**src/rtl/mux_pipe_pkg.sv**
```systemverilog
// Shared definitions for the registered N:1 selector: state encoding and select-width helper.
package mux_pipe_pkg;

  typedef enum logic [1:0] {
    ST_EMPTY = 2'd0,
    ST_ONE   = 2'd1,
    ST_TWO   = 2'd2
  } state_e;

  // Bits needed to encode n selects, never less than one so a 2:1 still gets a real select line.
  function automatic int clog2Min1(input int n);
    int w;
    w = 1;
    for (int i = 1; i < 32; i++) begin
      if ((1 << i) < n) w = i + 1;
    end
    return w;
  endfunction

endpackage

```
**src/rtl/mux_sel_n.sv**
```systemverilog
// Combinational N:1 selector; out-of-range selects give zero data and raise err_o.
module mux_sel_n
  import mux_pipe_pkg::*;
#(
  parameter int NUM_IN = 4,
  parameter int WIDTH  = 32,
  localparam int SEL_W = clog2Min1(NUM_IN)
) (
  input  logic [NUM_IN*WIDTH-1:0] in_data_i,
  input  logic [SEL_W-1:0]        sel_i,
  output logic [WIDTH-1:0]        data_o,
  output logic                    err_o
);

  // Scan every legal input; a select that matches none of them is the error case.
  always_comb begin
    data_o = '0;
    err_o  = 1'b1;
    for (int k = 0; k < NUM_IN; k++) begin
      if (sel_i == SEL_W'(k)) begin
        data_o = in_data_i[k*WIDTH +: WIDTH];
        err_o  = 1'b0;
      end
    end
  end

endmodule

```
**src/rtl/mux_pipe.sv**
```systemverilog
// Registered N:1 selector with valid/ready on both sides. A main register plus one
// skid entry let in_ready be a flop while still sustaining one beat per cycle.
module mux_pipe
  import mux_pipe_pkg::*;
#(
  parameter int NUM_IN    = 4,
  parameter int WIDTH     = 32,
  parameter int ERR_CNT_W = 8,
  localparam int SEL_W    = clog2Min1(NUM_IN)
) (
  input  logic                    clk,
  input  logic                    rst_n,
  input  logic                    in_valid,
  output logic                    in_ready,
  input  logic [SEL_W-1:0]        in_sel,
  input  logic [NUM_IN*WIDTH-1:0] in_data,
  output logic                    out_valid,
  input  logic                    out_ready,
  output logic [WIDTH-1:0]        out_data,
  output logic [SEL_W-1:0]        out_sel,
  output logic                    out_err,
  output logic [ERR_CNT_W-1:0]    err_count
);

  state_e               state_q, state_d;
  logic                 inReady_q;
  logic [WIDTH-1:0]     mainData_q, skidData_q;
  logic [SEL_W-1:0]     mainSel_q, skidSel_q;
  logic                 mainErr_q, skidErr_q;
  logic [ERR_CNT_W-1:0] errCnt_q;

  logic [WIDTH-1:0]     selData;
  logic                 selErr;
  logic                 accept;
  logic                 loadMainIn, loadMainSkid, loadSkid;

  mux_sel_n #(
    .NUM_IN (NUM_IN),
    .WIDTH  (WIDTH)
  ) u_sel (
    .in_data_i (in_data),
    .sel_i     (in_sel),
    .data_o    (selData),
    .err_o     (selErr)
  );

  assign accept    = in_valid & inReady_q;
  assign in_ready  = inReady_q;
  assign out_valid = (state_q != ST_EMPTY);
  assign out_data  = mainData_q;
  assign out_sel   = mainSel_q;
  assign out_err   = mainErr_q;
  assign err_count = errCnt_q;

  // State register; in_ready is derived from the next state so TWO is never entered with ready still high.
  always_ff @(posedge clk) begin
    if (!rst_n) begin
      state_q   <= ST_EMPTY;
      inReady_q <= 1'b0;
    end else begin
      state_q   <= state_d;
      inReady_q <= (state_d != ST_TWO);
    end
  end

  // Occupancy transitions: accepts add a beat, output transfers remove one.
  always_comb begin
    state_d = state_q;
    case (state_q)
      ST_EMPTY: if (accept) state_d = ST_ONE;
      ST_ONE: begin
        if (out_ready) state_d = accept ? ST_ONE : ST_EMPTY;
        else if (accept) state_d = ST_TWO;
      end
      ST_TWO: if (out_ready) state_d = ST_ONE;
      default: state_d = ST_EMPTY;
    endcase
  end

  // Steer the incoming beat into main or skid, and refill main from skid when it drains.
  always_comb begin
    loadMainIn   = 1'b0;
    loadMainSkid = 1'b0;
    loadSkid     = 1'b0;
    case (state_q)
      ST_EMPTY: loadMainIn = accept;
      ST_ONE: begin
        if (out_ready) loadMainIn = accept;
        else loadSkid = accept;
      end
      ST_TWO: loadMainSkid = out_ready;
      default: ;
    endcase
  end

  // Main (output) and skid beat registers; main only changes when empty or draining, so outputs hold under stall.
  always_ff @(posedge clk) begin
    if (!rst_n) begin
      mainData_q <= '0;
      mainSel_q  <= '0;
      mainErr_q  <= 1'b0;
      skidData_q <= '0;
      skidSel_q  <= '0;
      skidErr_q  <= 1'b0;
    end else begin
      if (loadMainIn) begin
        mainData_q <= selData;
        mainSel_q  <= in_sel;
        mainErr_q  <= selErr;
      end else if (loadMainSkid) begin
        mainData_q <= skidData_q;
        mainSel_q  <= skidSel_q;
        mainErr_q  <= skidErr_q;
      end
      if (loadSkid) begin
        skidData_q <= selData;
        skidSel_q  <= in_sel;
        skidErr_q  <= selErr;
      end
    end
  end

  // Saturating count of bad selects, taken when the beat is accepted rather than when it leaves.
  always_ff @(posedge clk) begin
    if (!rst_n) begin
      errCnt_q <= '0;
    end else if (accept && selErr && (errCnt_q != '1)) begin
      errCnt_q <= errCnt_q + 1'b1;
    end
  end

endmodule

```
**config.mk**
```make
export PLATFORM = ihp-sg13g2
export DESIGN_NAME = mux_pipe
export DESIGN_NICKNAME = d
export VERILOG_FILES = /design/src/rtl/mux_pipe_pkg.sv /design/src/rtl/mux_sel_n.sv /design/src/rtl/mux_pipe.sv
export SDC_FILE = /design/constraint.sdc
export NUM_CORES = 1
export LEC_CHECK = 0
export BUFFER_PORTS_ARGS = -buffer_cell sg13g2_buf_2
export CORE_AREA = 18 18 188 191
export DETAILED_ROUTE_END_ITERATION = 8
export DIE_AREA = 0 0 206 209
export PLACE_DENSITY = 0.82
export SYNTH_ARGS = -nofsm -noshare
export SYNTH_HDL_FRONTEND = slang
export SYNTH_SLANG_ARGS = --single-unit
```
**constraint.sdc**
```tcl
create_clock -name clk -period 1.2 [get_ports clk]
set_clock_uncertainty 0.05 [all_clocks]
set_input_delay 0.3 -clock clk [delete_from_list [all_inputs] [get_ports clk]]
set_output_delay 0.3 -clock clk [all_outputs]
set_load 0.005 [all_outputs]
```
=== After elaboration in Yosys (flattened, before gate mapping) ===
Index checks and enable logic that the tools add are counted.
W data, S select, Z words.

* Register bits after elaboration: 141
* Word-level logic and storage cells: 49
* Output and inout port bits: 75

* Bitwise logic cells: 1
* Muxes and demuxes: 25
* Add/subtract/negate cells: 1
* Equal/unequal tests: 7
* Reduce and logical (&&, ||, !) cells: 6

{| class="wikitable"
|+ Operator list
! kind !! number
|-
| $mux W32 || 8
|-
| $eq A32 B2 Y1 const B || 2
|-
| $eq A32 B1 Y1 const B || 1
|-
| $logic_not A32 Y1 || 1
|-
| $mux W1 || 11
|-
| $add A8 B1 Y8 const B || 1
|-
| $mux W2 || 4
|-
| $ne A8 B8 Y1 const B || 1
|-
| $pmux W2 S3 || 1
|-
| $reduce_bool A2 Y1 || 2
|-
| $eq A2 B1 Y1 const B || 1
|-
| $eq A2 B2 Y1 const B || 1
|-
| $logic_and A1 B1 Y1 || 2
|-
| $logic_not A2 Y1 || 1
|-
| $ne A2 B2 Y1 const B || 1
|-
| $pmux W1 S2 || 1
|-
| $and A1 B1 Y1 || 1
|}

=== Logic depth before layout (Yosys ltp) ===
Gate-level depths: netlist of the first run.

* Word-level depth: 7
* Depth in mapped cells: 8

=== Hierarchy ===
From an unflattened synthesis of the first run, not the netlist that was laid out.

* Cells, all modules: 848
* Area, all modules: 14625.9 um2

{| class="wikitable"
|+ By module, submodules not included
! module !! instances !! sequential area each (um2) !! area each (um2) !! cells an instance
|-
| mux_pipe || 1 || 6907.4 || 12230.9 || 725
|-
| mux_sel_n || 1 || 0.0 || 2395.0 || 123
|}

=== Worst setup path before layout of the first run ===
OpenSTA, ideal clock, no wires.

* Path type: input -> register
* Start: input port in_sel[18]
* End: register skidData_q[10]
* Stages on the path: 7
* Setup slack: -23 ps
* Arrival time: 1045 ps
* Path through: nor4_1 nand4_1 or2_1 or2_1 buf_4 buf_8 o21ai_1

* Word-level cells in the longest chain between the ends: 5

{| class="wikitable"
|+ RTL lines
! element !! RTL line !! text
|-
| from (decl) || mux_pipe.sv:15 || <nowiki>input logic [SEL_W-1:0] in_sel,</nowiki>
|-
| $logic_not A32 Y1 || mux_sel_n.sv:20 || <nowiki>if (sel_i == SEL_W'(k)) begin</nowiki>
|-
| $mux W32 (3 in series) || mux_sel_n.sv:20 ||
|-
| $mux W32 * || mux_sel_n.sv:20 ||
|-
| to (signal assigned) || mux_pipe.sv:116 || <nowiki>skidData_q <= selData;</nowiki>
|-
| to (decl) || mux_pipe.sv:27 || <nowiki>logic [WIDTH-1:0] mainData_q, skidData_q;</nowiki>
|}

Every way passes the cells marked *; elsewhere a longest branch is shown, timed or not.
A chain may end at the register's enable or synchronous reset.

=== Worst setup path in the final report of the first run ===
* Start: input port in_sel[27]
* End: register skidData_q[26]

The elaborated chain is that of the path after synthesis.

==> impl_results.html, run 1 <==
<table>
<tr><th>Metric</th><th>Value</th></tr>
<tr><th colspan="2">Yosys</th></tr>
<tr><td>Gate count after technology mapping</td><td>729</td></tr>
<tr><td>Area of the mapped netlist</td><td>13,600 um2</td></tr>
<tr><td>Syn Area/Cell</td><td>18.6 um2</td></tr>
<tr><td>Part of the Yosys area used for sequential elements</td><td>50.8%</td></tr>
<tr><td>Count of distinct cell types in the synthesized netlist</td><td>31</td></tr>
<tr><td>Flops &amp; latches, synth</td><td>141</td></tr>
<tr><td>Number of warning messages in the yosys log</td><td>1</td></tr>
<tr><th colspan="2">Clock tree</th></tr>
<tr><td>Clock root buffer</td><td>sg13g2_buf_8</td></tr>
<tr><td>CTS clock-pin slew for the worst setup and hold paths</td><td>0.03 ns</td></tr>
<tr><td>Largest buffer count on any clock path</td><td>3</td></tr>
<tr><td>Level count of the clock H-tree</td><td>5</td></tr>
<tr><td>Hold_buf cts</td><td>0</td></tr>
<tr><td>CTS Buf Count</td><td>49</td></tr>
<tr><td>Sink Count</td><td>141</td></tr>
<tr><td>CTS tree</td><td>done</td></tr>
<tr><td>Clock latency reported for the late side of the worst-skew pair</td><td>0.37 ns</td></tr>
<tr><th colspan="2">Drt</th></tr>
<tr><td>Metal4 wirelength from detailed routing</td><td>719 um</td></tr>
<tr><td>Routed via count divided by cell count</td><td>5.33</td></tr>
<tr><td>Post-DRT Antenna Nets</td><td>0</td></tr>
<tr><td>Metal3 WL</td><td>13,400 um</td></tr>
<tr><td>Detailed Route Iter0 Violations</td><td>302</td></tr>
<tr><td>Total wire length</td><td>32,500 um</td></tr>
<tr><td>Routed wire per std cell</td><td>25.8 um</td></tr>
<tr><td>Drc violations</td><td>0</td></tr>
<tr><td>Vias post-DR</td><td>6,716</td></tr>
<tr><td>DRT Metal2 WL</td><td>18,400 um</td></tr>
<tr><td>Number of search-and-repair iterations in the first detailed-routing pass</td><td>4</td></tr>
<tr><th colspan="2">GRT</th></tr>
<tr><td>Final global-route overflow total</td><td>0</td></tr>
<tr><td>Pin count of the biggest net entering global routing</td><td>17</td></tr>
<tr><td>Antenna violations before repair</td><td>0</td></tr>
<tr><td>Vias in the first global route</td><td>7,169</td></tr>
<tr><td>Global-route wire length before repair</td><td>48,700 um</td></tr>
<tr><td>GR Util All Layers</td><td>9.85%</td></tr>
<tr><th colspan="2">Timing</th></tr>
<tr><td>Final total negative setup slack</td><td>-2.86 ns</td></tr>
<tr><td>Final clock period utilization by the worst path</td><td>109%</td></tr>
<tr><td>Final Slew Violations</td><td>0</td></tr>
<tr><td>Min setup slack post-route</td><td>-0.107 ns</td></tr>
<tr><td>Unrepaired setup endpoints after global routing</td><td>yes</td></tr>
<tr><td>Headroom to the max-slew limit</td><td>86.5%</td></tr>
<tr><td>Post-layout min period</td><td>1.31 ns</td></tr>
<tr><td>Pins over their fanout limit</td><td>1</td></tr>
<tr><td>Highest attainable clock frequency</td><td>765 MHz</td></tr>
<tr><td>Total of endpoints with negative setup slack in the final report</td><td>71</td></tr>
<tr><td>Hold Vio Cnt, Final</td><td>0</td></tr>
<tr><td>Hold slack final</td><td>0.128 ns</td></tr>
<tr><td>Actual transition at the worst max-transition pin</td><td>0.339 ns</td></tr>
<tr><th colspan="2">Power and ir drop</th></tr>
<tr><td>Combinational share of power</td><td>7.2%</td></tr>
<tr><td>Switching pwr</td><td>2.14 mW</td></tr>
<tr><td>Sequential group share of total power</td><td>49.5%</td></tr>
<tr><td>Clk pwr share</td><td>43.3%</td></tr>
<tr><td>PwrDens</td><td>659 nW/um2</td></tr>
<tr><td>Leakage power summed over all cells</td><td>725 nW</td></tr>
<tr><td>Switching part of the total</td><td>16.3%</td></tr>
<tr><td>Cell-internal power</td><td>11.0 mW</td></tr>
<tr><td>Worst IR Drop VDD</td><td>28.3 mV</td></tr>
<tr><th colspan="2">Critical path</th></tr>
<tr><td>Worst Setup End Kind</td><td>flip-flop</td></tr>
<tr><td>Arrival time worst endpoint</td><td>1.49 ns</td></tr>
<tr><td>Cell repeated most along the worst path</td><td>sg13g2_buf_2</td></tr>
<tr><td>Worst path max stage delay</td><td>0.19 ns</td></tr>
<tr><td>List of cells traversed by the critical path</td><td>buf_16 -&gt; nor4_2 -&gt; nand4_1 -&gt; buf_2 -&gt; or2_2 -&gt; or2_1 -&gt; buf_2 -&gt; buf_8 -&gt; o21ai_1</td></tr>
<tr><td>Crit path launch type</td><td>input port</td></tr>
<tr><td>Type of the worst setup path</td><td>input port to flip-flop</td></tr>
<tr><td>CP max stage cell</td><td>sg13g2_nor4_2</td></tr>
<tr><td>Data required, critical path</td><td>1.38 ns</td></tr>
<tr><td>Top fanout value on the critical path</td><td>7</td></tr>
<tr><th colspan="2">Floorplanning</th></tr>
<tr><td>Initial Util</td><td>47.2%</td></tr>
<tr><td>Horizontal extent of the die</td><td>206 um</td></tr>
<tr><td>I/O pins</td><td>239</td></tr>
<tr><td>Area of the placeable core</td><td>28,800 um2</td></tr>
<tr><td>Tap Count</td><td>0</td></tr>
<tr><td>Overall die area</td><td>43,100 um2</td></tr>
<tr><td>Num rows</td><td>45</td></tr>
<tr><td>Height of the die</td><td>209 um</td></tr>
<tr><th colspan="2">Finish</th></tr>
<tr><td>Layout fillers</td><td>1,306</td></tr>
<tr><td>Most common cell after layout, fill and taps aside</td><td>sg13g2_buf_2</td></tr>
<tr><td>Share of cells above drive strength 1</td><td>30.3%</td></tr>
<tr><td>Nets@finish</td><td>1,413</td></tr>
<tr><td>Commonest non-fill, non-tap cells in the layout</td><td>sg13g2_buf_2, sg13g2_nand2_1, sg13g2_tiehi</td></tr>
<tr><td>Number of antenna cells inserted</td><td>0</td></tr>
<tr><td>Area added between synthesis and finish</td><td>46.3%</td></tr>
<tr><th colspan="2">Flow run</th></tr>
<tr><td>Max-cap violations</td><td>0</td></tr>
<tr><th colspan="2">Outcome</th></tr>
<tr><td>Violations in the final reports</td><td>max-fanout violations, negative setup slack</td></tr>
<tr><td>Result of the run</td><td>finished with violations</td></tr>
<tr><th colspan="2">Place</th></tr>
<tr><td>Detailed Place HPWL</td><td>25,400 um</td></tr>
<tr><td>Final weighted congestion in routability-driven placement</td><td>0.621</td></tr>
<tr><td>Port Buffer Count</td><td>238</td></tr>
<tr><th colspan="2">Min path</th></tr>
<tr><td>Hold/Removal Path Class</td><td>input port to flip-flop</td></tr>
</table>
## worst paths after layout
path / depth (start not counted) / slack [ns] / end / startpoint
worst max-delay path: 9 / -0.11 / skidData_q[26] / in_sel[27]
worst min-delay path: 4 / 0.13 / out_sel[29] / in_sel[29]
worst max register to register: 8 / -0.04 / skidData_q[26] / in_ready
worst min register to register: 2 / 0.23 / skidData_q[10] / skidData_q[10]
## stage by stage
step           setup WS (ns)  util, %  std cells  instance area [um2]  total power, mW
6_report              -0.107     69.0       1260                19900             13.1
5_1_grt               -0.204     69.0       1260                19900             13.5
4_1_cts              -0.0807     68.1       1257                19600             13.1
3_5_place_dp          -0.479     61.6       1189                17700             7.43
3_3_place_gp          -0.441     61.5       1187                17700             7.41
2_1_floorplan       -0.00246        -        869                14700             6.98
## sequential cells by signal, indices dropped and copies added, names as in the netlist
signal	cells
err_count	8
in_ready	1
skidData_q	32
skidErr_q	1
out_err	1
out_data	32
skidSel_q	32
state_q	2
out_sel	32
## Yosys cell counts (all sizes together)
cell type	count	area share, %
nand2b	31	2.1
and2	10	0.67
nand3	3	0.20
buf	60	4.7
mux2	70	9.3
o21ai	66	4.4
mux4	32	9.0
nand4	7	0.56
a21o	2	0.19
a221oi	1	0.11
nand2	194	10
inv	5	0.21
nor2b	6	0.40
or2	3	0.20
and4	2	0.23
dfrbpq	141	51
nor4	8	0.72
tiehi	1	0.053
and3	2	0.19
nor3	4	0.32
a21oi	67	4.5
nor2	14	0.75
## worst max-delay path, delay by kind of cell
kind            cells  cell delay [ns]
simple gates        4             0.70
compound gates      1             0.10
buf+inv             4             0.39
## power by group through the flow
| stage | clock network [mW] | registers (mW) | logic (mW) |
|---|---|---|---|
| detailed placement | 0 | 6.54 | 0.893 |
| finish | 5.67 | 6.49 | 0.945 |
| CTS | 5.72 | 6.49 | 0.908 |
| floorplan | 0 | 6.53 | 0.448 |
| global route | 5.94 | 6.49 | 1.02 |
| global placement | 0 | 6.54 | 0.869 |
## kinds of logic after synthesis
logic type      Yosys count  synth area share [%]
compound gates          136                  9.17
buf+inv                  65                  4.95
flops                   141                  50.8
mux                     102                  18.3
other cells               1                0.0534
simple gates            284                  16.7
## per-layer routing
layer / vias to the layer above / share of wire (%) / global-route usage [%]
Metal1: 3593 / - / -
Metal2: 3020 / 57 / 25.5
Metal3: 103 / 41 / 14.8
Metal4: 0 / 2.2 / 0.202
Metal5: - / 0 / 0
## layout make-up
| class | instances | area, um2 | area share [%] |
|---|---|---|---|
| Sequential cell | 141 | 6910 | 34.8 |
| Multi-Input combinational cell | 522 | 6100 | 30.7 |
| Clock inverter | 13 | 70.8 | 0.356 |
| Inverter | 5 | 29.0 | 0.146 |
| Tie cell | 141 | 1020 | 5.15 |
| Clock buffer | 49 | 1500 | 7.56 |
| Timing Repair Buffer | 389 | 4240 | 21.3 |
## repair_timing
item / in CTS / in global routing
pin swaps: 16 / 13
setup buffers: 6 / 5
endpoints found under the setup margin: 84 / 137
gates cloned: 0 / 0
resized for setup: 22 / 40
Power figures use the tool's default switching activity.
==> run 2: changes to the inputs <==
CORE_AREA = 18 18 184 187   (was 18 18 188 191)
DIE_AREA = 0 0 202 205   (was 0 0 206 209)
PLACE_DENSITY = 0.86   (was 0.82)
SYNTH_HIERARCHICAL = 1   (was not set)
TNS_END_PERCENT = 50   (was not set)
clock period = 1.6 ns   (was 1.2 ns; I/O delays follow)
==> impl_results.html, run 2 <==
<table>
<tr><th>Metric</th><th>Value</th></tr>
<tr><th colspan="2">Finish</th></tr>
<tr><td>Layout fillers</td><td>1,255 (-3.9%)</td></tr>
<tr><td>Area added between synthesis and finish</td><td>33.4%</td></tr>
<tr><td>Final design area excluding fillers</td><td>19,500 um2 (-1.9%)</td></tr>
<tr><td>Area used by multi-input combinational logic</td><td>6340 um2 (+4.0%)</td></tr>
<tr><td>Nets@finish</td><td>1,501 (+6.2%)</td></tr>
<tr><td>Most common cell after layout, fill and taps aside</td><td>sg13g2_buf_2</td></tr>
<tr><td>Commonest non-fill, non-tap cells in the layout</td><td>sg13g2_buf_2, sg13g2_a21oi_1, sg13g2_dfrbpq_1, sg13g2_tiehi, sg13g2_nand2_1</td></tr>
<tr><td>FF+latch area</td><td>6910 um2 (about the same)</td></tr>
<tr><td>Share of cells above drive strength 1</td><td>27.7% (-2.6 points)</td></tr>
<tr><td>Number of antenna cells inserted</td><td>0 (unchanged)</td></tr>
<tr><th colspan="2">GRT</th></tr>
<tr><td>Pin count of the biggest net entering global routing</td><td>17 (unchanged)</td></tr>
<tr><td>Global-route wire length before repair</td><td>55,400 um (+14%)</td></tr>
<tr><td>Final global-route overflow total</td><td>0 (unchanged)</td></tr>
<tr><td>Vias in the first global route</td><td>7,982 (+11%)</td></tr>
<tr><td>GR Util All Layers</td><td>11.5% (+1.7 points)</td></tr>
<tr><td>Antenna violations before repair</td><td>0 (unchanged)</td></tr>
<tr><th colspan="2">Power and ir drop</th></tr>
<tr><td>Leakage power summed over all cells</td><td>642 nW (-11%)</td></tr>
<tr><td>PwrDens</td><td>515 nW/um2 (-22%)</td></tr>
<tr><td>Worst IR Drop VDD</td><td>10.2 mV (-64%)</td></tr>
<tr><th colspan="2">Yosys</th></tr>
<tr><td>Number of warning messages in the yosys log</td><td>4 (+3)</td></tr>
<tr><td>Top_reg_cell synth</td><td>sg13g2_dfrbpq_1</td></tr>
<tr><td>Gate count after technology mapping</td><td>848 (+16%)</td></tr>
<tr><td>Synth top area share</td><td>47.2% (-3.6 points)</td></tr>
<tr><td>Area of the mapped netlist</td><td>14,600 um2 (+7.6%)</td></tr>
<tr><td>Part of the Yosys area used for sequential elements</td><td>47.2% (-3.6 points)</td></tr>
<tr><td>Count of distinct cell types in the synthesized netlist</td><td>28 (-9.7%)</td></tr>
<tr><td>Cell accounting for the most synthesized area</td><td>sg13g2_dfrbpq_1</td></tr>
<tr><td>Syn Area/Cell</td><td>17.2 um2 (-7.5%)</td></tr>
<tr><td>Most frequent cells after synthesis</td><td>sg13g2_a21oi_1, sg13g2_dfrbpq_1, sg13g2_nand2_1</td></tr>
<tr><td>Main area contributors after synthesis</td><td>sg13g2_dfrbpq_1, sg13g2_a21oi_1, sg13g2_mux4_1</td></tr>
<tr><td>Top-count cell post-synth</td><td>sg13g2_a21oi_1</td></tr>
<tr><td>Flops &amp; latches, synth</td><td>141 (unchanged)</td></tr>
<tr><th colspan="2">Drt</th></tr>
<tr><td>Total wire length</td><td>36,300 um (+11%)</td></tr>
<tr><td>Post-DRT Antenna Nets</td><td>0 (unchanged)</td></tr>
<tr><td>Detailed Route Iter0 Violations</td><td>534 (+77%)</td></tr>
<tr><td>Metal3 WL</td><td>15,300 um (+14%)</td></tr>
<tr><td>Vias post-DR</td><td>7,864 (+17%)</td></tr>
<tr><td>Metal4 wirelength from detailed routing</td><td>1830 um (+160%)</td></tr>
<tr><td>Number of search-and-repair iterations in the first detailed-routing pass</td><td>5 (+1)</td></tr>
<tr><td>DRT Metal2 WL</td><td>19,200 um (+4.2%)</td></tr>
<tr><td>Drc violations</td><td>0 (unchanged)</td></tr>
<tr><td>Routed via count divided by cell count</td><td>5.83 (+9.4%)</td></tr>
<tr><td>Routed wire per std cell</td><td>26.9 um (+4.2%)</td></tr>
<tr><th colspan="2">Timing</th></tr>
<tr><td>Headroom to the max-slew limit</td><td>90.7% (+4.2 points)</td></tr>
<tr><td>Final clock period utilization by the worst path</td><td>86.5%</td></tr>
<tr><td>Total of endpoints with negative setup slack in the final report</td><td>0 (-100%)</td></tr>
<tr><td>Final total negative setup slack</td><td>0 ns (+2.86 ns)</td></tr>
<tr><td>Pins over their fanout limit</td><td>1 (unchanged)</td></tr>
<tr><td>Hold Vio Cnt, Final</td><td>0 (unchanged)</td></tr>
<tr><td>Actual transition at the worst max-transition pin</td><td>0.234 ns (-0.104 ns)</td></tr>
<tr><td>Final Slew Violations</td><td>0 (unchanged)</td></tr>
<tr><td>Highest attainable clock frequency</td><td>723 MHz</td></tr>
<tr><td>Unrepaired setup endpoints after global routing</td><td>no</td></tr>
<tr><td>Post-layout min period</td><td>1.38 ns</td></tr>
<tr><th colspan="2">Critical path</th></tr>
<tr><td>Type of the worst setup path</td><td>input port to flip-flop</td></tr>
<tr><td>Crit path launch type</td><td>input port</td></tr>
<tr><td>Count of cells along the worst register-to-register path</td><td>6 (-2)</td></tr>
<tr><td>Start point of the critical path</td><td>in_sel[26]</td></tr>
<tr><td>Arrival time worst endpoint</td><td>1.58 ns (+0.09 ns)</td></tr>
<tr><td>Origin of the critical flop-to-flop path</td><td>state_q[1]</td></tr>
<tr><td>Data required, critical path</td><td>1.79 ns (+0.41 ns)</td></tr>
<tr><td>Worst Setup End Kind</td><td>flip-flop</td></tr>
<tr><td>Top fanout value on the critical path</td><td>8 (+1)</td></tr>
<tr><th colspan="2">Floorplanning</th></tr>
<tr><td>Horizontal extent of the die</td><td>202 um (-1.9%)</td></tr>
<tr><td>Height of the die</td><td>205 um (-1.9%)</td></tr>
<tr><td>I/O pins</td><td>239 (unchanged)</td></tr>
<tr><td>Initial Util</td><td>53.1% (+5.9 points)</td></tr>
<tr><td>Num rows</td><td>44 (-2.2%)</td></tr>
<tr><td>Tap Count</td><td>0 (unchanged)</td></tr>
<tr><td>Area of the placeable core</td><td>27,500 um2 (-4.4%)</td></tr>
<tr><td>Overall die area</td><td>41,400 um2 (-3.8%)</td></tr>
<tr><th colspan="2">Outcome</th></tr>
<tr><td>Violations in the final reports</td><td>max-fanout violations</td></tr>
<tr><td>Result of the run</td><td>finished with violations</td></tr>
<tr><th colspan="2">Flow run</th></tr>
<tr><td>Max-cap violations</td><td>0 (unchanged)</td></tr>
<tr><th colspan="2">Clock tree</th></tr>
<tr><td>CTS clock-pin slew for the worst setup and hold paths</td><td>0.03 ns (about the same)</td></tr>
<tr><td>Sink Count</td><td>141 (unchanged)</td></tr>
<tr><td>CTS tree</td><td>done</td></tr>
<tr><td>Level count of the clock H-tree</td><td>5 (unchanged)</td></tr>
<tr><td>Hold_buf cts</td><td>0 (unchanged)</td></tr>
<tr><td>Largest buffer count on any clock path</td><td>3 (unchanged)</td></tr>
<tr><td>CTS Buf Count</td><td>49 (unchanged)</td></tr>
<tr><td>Clock latency reported for the late side of the worst-skew pair</td><td>0.37 ns (about the same)</td></tr>
<tr><td>Post-CTS Setup Bufs</td><td>0 (-6)</td></tr>
<tr><td>Clock root buffer</td><td>sg13g2_buf_8</td></tr>
<tr><td>PostCTS Resize Cnt</td><td>0 (-100%)</td></tr>
<tr><th colspan="2">Place</th></tr>
<tr><td>Final weighted congestion in routability-driven placement</td><td>0.612 (-1.4%)</td></tr>
<tr><td>Placement Cell Area</td><td>17,900 um2 (+1.1%)</td></tr>
<tr><td>Detailed Place HPWL</td><td>28,500 um (+12%)</td></tr>
<tr><td>Port Buffer Count</td><td>238 (unchanged)</td></tr>
<tr><th colspan="2">Min path</th></tr>
<tr><td>Hold Path Origin</td><td>in_sel[3]</td></tr>
<tr><td>Hold/Removal Path Class</td><td>input port to flip-flop</td></tr>
<tr><td>Number of cells on the worst hold path</td><td>3 (-1)</td></tr>
</table>
run 2: changes by cell type after synthesis, sizes merged, moves of 34 or more:
cell / previous run / this run
nor3: 4 / 38
nand2: 194 / 134
a21oi: 67 / 201
o21ai: 66 / 133
mux2: 70 / 4
inv: 5 / 39
run 2: metrics by stage:
stage	power, mW	setup slack (ns)	utilization (%)	hold slack, ns	instances
global placement	5.78	-0.0920	65.1	0.228	1286
floorplan	5.44	0.180	-	0.220	988
detailed placement	5.80	-0.159	65.1	0.233	1286
finish	10.0	0.217	70.9	0.176	1348
CTS	10.1	0.225	70.9	0.157	1348
global route	10.3	0.0993	70.9	0.152	1348
run 2: worst paths after layout:
path                    to  slack (ns)
max            out_data[6]        0.22
min           skidSel_q[3]        0.18
max reg2reg  skidSel_q[13]        0.29
min reg2reg    out_sel[13]        0.24
run 2: cell type report:
class                           instances  share of cell area (%)
Clock buffer                           49                    7.71
Clock inverter                         13                   0.363
Inverter                               39                    1.09
Multi-Input combinational cell        581                    32.5
Sequential cell                       141                    35.4
Tie cell                              141                    5.24
Timing Repair Buffer                  384                    17.7
run 2: worst max-delay path, stage by stage:
cell and delay (ns):
sg13g2_buf_2 0.07, sg13g2_nor4_2 0.22, sg13g2_nand4_1 0.24, sg13g2_buf_4 0.17
sg13g2_buf_2 0.16, sg13g2_nor3_2 0.13, sg13g2_o21ai_1 0.10, sg13g2_a21oi_1 0.08
run 2: kinds of logic after synthesis:
group           Yosys count  share of synthesized area, %
other cells               1                        0.0496
simple gates            210                          13.7
compound gates          334                          20.7
mux                      36                          8.83
flops                   141                          47.2
xor+xnor                  1                        0.0992
buf+inv                 125                          9.34
run 2: layer usage:
metal	vias up	global-route usage [%]	share of wire (%)
Metal1	3977	-	-
Metal2	3555	30.5	53
Metal3	328	16.9	42
Metal4	4	0.500	5.1
Metal5	-	0	0.025
run 2: where the power goes:
| part | internal [mW] | switching (mW) |
|---|---|---|
| sequential | 4.93 | 0.0445 |
| combinational | 0.377 | 0.430 |
| clock | 2.98 | 1.28 |
==> run 3: changes to the inputs <==
CTS_BUF_LIST = sg13g2_buf_8   (was not set)
==> impl_results.html, run 3 (synthesis results as in run 2) <==
<table>
<tr><th>Metric</th><th>Value</th></tr>
<tr><th colspan="2">Outcome</th></tr>
<tr><td>Result of the run</td><td>finished with violations</td></tr>
<tr><td>Violations in the final reports</td><td>max-fanout violations</td></tr>
<tr><th colspan="2">Critical path</th></tr>
<tr><td>Data required, critical path</td><td>1.72 ns (-0.07 ns)</td></tr>
<tr><td>Worst Setup End Kind</td><td>flip-flop</td></tr>
<tr><td>Top fanout value on the critical path</td><td>8 (unchanged)</td></tr>
<tr><td>Arrival time worst endpoint</td><td>1.54 ns (-0.04 ns)</td></tr>
<tr><td>Origin of the critical flop-to-flop path</td><td>state_q[1]</td></tr>
<tr><td>Start point of the critical path</td><td>in_sel[26]</td></tr>
<tr><td>Count of cells along the worst register-to-register path</td><td>6 (unchanged)</td></tr>
<tr><td>Type of the worst setup path</td><td>input port to flip-flop</td></tr>
<tr><td>FF-to-FF setup slack</td><td>0.29 ns (about the same)</td></tr>
<tr><td>Crit path launch type</td><td>input port</td></tr>
<tr><td>Worst flop-to-flop path endpoint</td><td>skidSel_q[22]</td></tr>
<tr><th colspan="2">Timing</th></tr>
<tr><td>Post-layout min period</td><td>1.42 ns (+0.0319 ns)</td></tr>
<tr><td>Hold Vio Cnt, Final</td><td>0 (unchanged)</td></tr>
<tr><td>Hold slack final</td><td>0.238 ns (+0.0615 ns)</td></tr>
<tr><td>Highest attainable clock frequency</td><td>707 MHz (-2.3%)</td></tr>
<tr><td>Unrepaired setup endpoints after global routing</td><td>no</td></tr>
<tr><td>Headroom to the max-slew limit</td><td>90.7% (about the same)</td></tr>
<tr><td>Final total negative setup slack</td><td>0 ns (unchanged)</td></tr>
<tr><td>Pins over their fanout limit</td><td>1 (unchanged)</td></tr>
<tr><td>Final Slew Violations</td><td>0 (unchanged)</td></tr>
<tr><td>Final clock period utilization by the worst path</td><td>88.5% (+2.0 points)</td></tr>
<tr><td>Actual transition at the worst max-transition pin</td><td>0.234 ns (-0.000523 ns)</td></tr>
<tr><td>Total of endpoints with negative setup slack in the final report</td><td>0 (unchanged)</td></tr>
<tr><th colspan="2">Finish</th></tr>
<tr><td>Finished Layout Cells</td><td>1,348 (unchanged)</td></tr>
<tr><td>FF+latch area</td><td>6910 um2 (unchanged)</td></tr>
<tr><td>Area used by multi-input combinational logic</td><td>6340 um2 (unchanged)</td></tr>
<tr><td>Final design area excluding fillers</td><td>19,200 um2 (-1.8%)</td></tr>
<tr><td>Area added between synthesis and finish</td><td>31.1%</td></tr>
<tr><td>Post-layout util</td><td>69.6% (-1.3 points)</td></tr>
<tr><td>Share of cells above drive strength 1</td><td>27.7% (unchanged)</td></tr>
<tr><td>Most common cell after layout, fill and taps aside</td><td>sg13g2_buf_2</td></tr>
<tr><td>Layout fillers</td><td>1,299 (+3.5%)</td></tr>
<tr><td>Nets@finish</td><td>1,501 (unchanged)</td></tr>
<tr><td>Commonest non-fill, non-tap cells in the layout</td><td>sg13g2_buf_2, sg13g2_a21oi_1, sg13g2_dfrbpq_1, sg13g2_tiehi, sg13g2_nand2_1</td></tr>
<tr><td>Number of antenna cells inserted</td><td>0 (unchanged)</td></tr>
<tr><th colspan="2">GRT</th></tr>
<tr><td>Vias in the first global route</td><td>7,958 (-0.30%)</td></tr>
<tr><td>GR Util All Layers</td><td>11.4% (-0.10 points)</td></tr>
<tr><td>Antenna violations before repair</td><td>0 (unchanged)</td></tr>
<tr><td>Global-route wire length before repair</td><td>54,800 um (-1.1%)</td></tr>
<tr><td>Final global-route overflow total</td><td>0 (unchanged)</td></tr>
<tr><td>Pin count of the biggest net entering global routing</td><td>17 (unchanged)</td></tr>
<tr><th colspan="2">Floorplanning</th></tr>
<tr><td>I/O pins</td><td>239 (unchanged)</td></tr>
<tr><td>Overall die area</td><td>41,400 um2 (unchanged)</td></tr>
<tr><td>Height of the die</td><td>205 um (unchanged)</td></tr>
<tr><td>Num rows</td><td>44 (unchanged)</td></tr>
<tr><td>Initial Util</td><td>53.1% (unchanged)</td></tr>
<tr><td>Horizontal extent of the die</td><td>202 um (unchanged)</td></tr>
<tr><td>Tap Count</td><td>0 (unchanged)</td></tr>
<tr><td>Area of the placeable core</td><td>27,500 um2 (unchanged)</td></tr>
<tr><th colspan="2">Power and ir drop</th></tr>
<tr><td>Leakage power summed over all cells</td><td>650 nW (+1.3%)</td></tr>
<tr><td>Cell-internal power</td><td>7.57 mW (-8.7%)</td></tr>
<tr><td>Clk pwr share</td><td>37.1% (-5.3 points)</td></tr>
<tr><td>Sequential group share of total power</td><td>54.1% (+4.6 points)</td></tr>
<tr><td>Switching part of the total</td><td>17.6% (+0.21 points)</td></tr>
<tr><td>Switching pwr</td><td>1.62 mW (-7.4%)</td></tr>
<tr><td>PwrDens</td><td>480 nW/um2 (-6.8%)</td></tr>
<tr><td>Worst IR Drop VDD</td><td>14.2 mV (+39%)</td></tr>
<tr><td>Combinational share of power</td><td>8.7% (+0.7 points)</td></tr>
<tr><th colspan="2">Clock tree</th></tr>
<tr><td>Clock latency reported for the late side of the worst-skew pair</td><td>0.30 ns (-0.07 ns)</td></tr>
<tr><td>Hold_buf cts</td><td>0 (unchanged)</td></tr>
<tr><td>CTS clock-pin slew for the worst setup and hold paths</td><td>0.02 ns (about the same)</td></tr>
<tr><td>CTS tree</td><td>done</td></tr>
<tr><td>Clock root buffer</td><td>sg13g2_buf_8</td></tr>
<tr><td>PostCTS Resize Cnt</td><td>0 (unchanged)</td></tr>
<tr><td>CTS Buf Count</td><td>49 (unchanged)</td></tr>
<tr><td>Sink Count</td><td>141 (unchanged)</td></tr>
<tr><td>Level count of the clock H-tree</td><td>5 (unchanged)</td></tr>
<tr><td>Largest buffer count on any clock path</td><td>3 (unchanged)</td></tr>
<tr><td>Post-CTS Setup Bufs</td><td>0 (unchanged)</td></tr>
<tr><th colspan="2">Place</th></tr>
<tr><td>Placement Cell Area</td><td>17,900 um2 (unchanged)</td></tr>
<tr><td>Detailed Place HPWL</td><td>28,500 um (unchanged)</td></tr>
<tr><td>Final weighted congestion in routability-driven placement</td><td>0.612 (unchanged)</td></tr>
<tr><td>Port Buffer Count</td><td>238 (unchanged)</td></tr>
<tr><td>Number of placed instances, taps included</td><td>1,286 (unchanged)</td></tr>
<tr><th colspan="2">Flow run</th></tr>
<tr><td>Max-cap violations</td><td>0 (unchanged)</td></tr>
<tr><th colspan="2">Drt</th></tr>
<tr><td>Number of search-and-repair iterations in the first detailed-routing pass</td><td>5 (unchanged)</td></tr>
<tr><td>Total wire length</td><td>35,900 um (-0.90%)</td></tr>
<tr><td>Routed via count divided by cell count</td><td>5.76 (-1.2%)</td></tr>
<tr><td>Post-DRT Antenna Nets</td><td>0 (unchanged)</td></tr>
<tr><td>Detailed Route Iter0 Violations</td><td>565 (+5.8%)</td></tr>
<tr><td>Drc violations</td><td>0 (unchanged)</td></tr>
<tr><td>Vias post-DR</td><td>7,767 (-1.2%)</td></tr>
<tr><td>Routed wire per std cell</td><td>26.7 um (-0.90%)</td></tr>
<tr><th colspan="2">Min path</th></tr>
<tr><td>Hold path endpoint</td><td>out_sel[14]</td></tr>
<tr><td>Hold Path Origin</td><td>out_sel[14]</td></tr>
<tr><td>Hold/Removal Path Class</td><td>flip-flop to flip-flop</td></tr>
<tr><td>Number of cells on the worst hold path</td><td>2 (-1)</td></tr>
</table>
==> run 3: cell count changes in the layout (fill, tap and decap cells not counted) <==
cell | previous run | this run
sg13g2_buf_16 | 16 | 0
sg13g2_buf_8 | 39 | 55
==> run 3: worst max path at each step <==
stage	to	slack [ns]	cells past startpoint
3_3_place_gp	out_data[5]	-0.09	8
6_report	out_data[3]	0.18	8
5_1_grt	out_data[3]	0.04	8
3_5_place_dp	out_data[6]	-0.16	8
2_1_floorplan	err_count[3]	0.18	8
4_1_cts	out_data[6]	0.16	8
==> run 3: critical path, cell delays in order <==
cell and delay, ns:
sg13g2_buf_2 0.07, sg13g2_nor4_2 0.22, sg13g2_nand4_1 0.23, sg13g2_buf_4 0.16, sg13g2_buf_2 0.16, sg13g2_nor3_2 0.13
sg13g2_o21ai_1 0.09, sg13g2_a21oi_1 0.08
==> run 3: stage by stage <==
step / total power, mW / setup WS [ns]
after floorplan: 5.44 / 0.180
after global placement: 5.78 / -0.0920
after detailed placement: 5.80 / -0.159
after CTS: 9.20 / 0.158
after global routing: 9.47 / 0.0364
final: 9.19 / 0.185
==> run 3: cell type report <==
| class | instances | area share, % |
|---|---|---|
| Inverter | 39 | 1.11 |
| Clock inverter | 13 | 0.369 |
| Multi-Input combinational cell | 581 | 33.1 |
| Timing Repair Buffer | 384 | 18.0 |
| Clock buffer | 49 | 6.03 |
| Sequential cell | 141 | 36.0 |
| Tie cell | 141 | 5.34 |
==> run 3: layer usage <==
metal / vias up / share of wire (%) / wire (um) / global-route usage [%]
Metal1: 3973 / - / - / -
Metal5: - / 0 / 0 / 0
Metal3: 285 / 42 / 15100 / 16.9
Metal4: 0 / 4.7 / 1690 / 0.326
Metal2: 3509 / 53 / 19100 / 30.2
==> run 3: power groups by stage <==
stage	logic [mW]	registers (mW)	clock network, mW
after floorplan	0.437	5.00	0
after global placement	0.771	5.01	0
after detailed placement	0.788	5.01	0
after CTS	0.794	4.98	3.42
after global routing	0.880	4.98	3.61
final	0.803	4.98	3.41
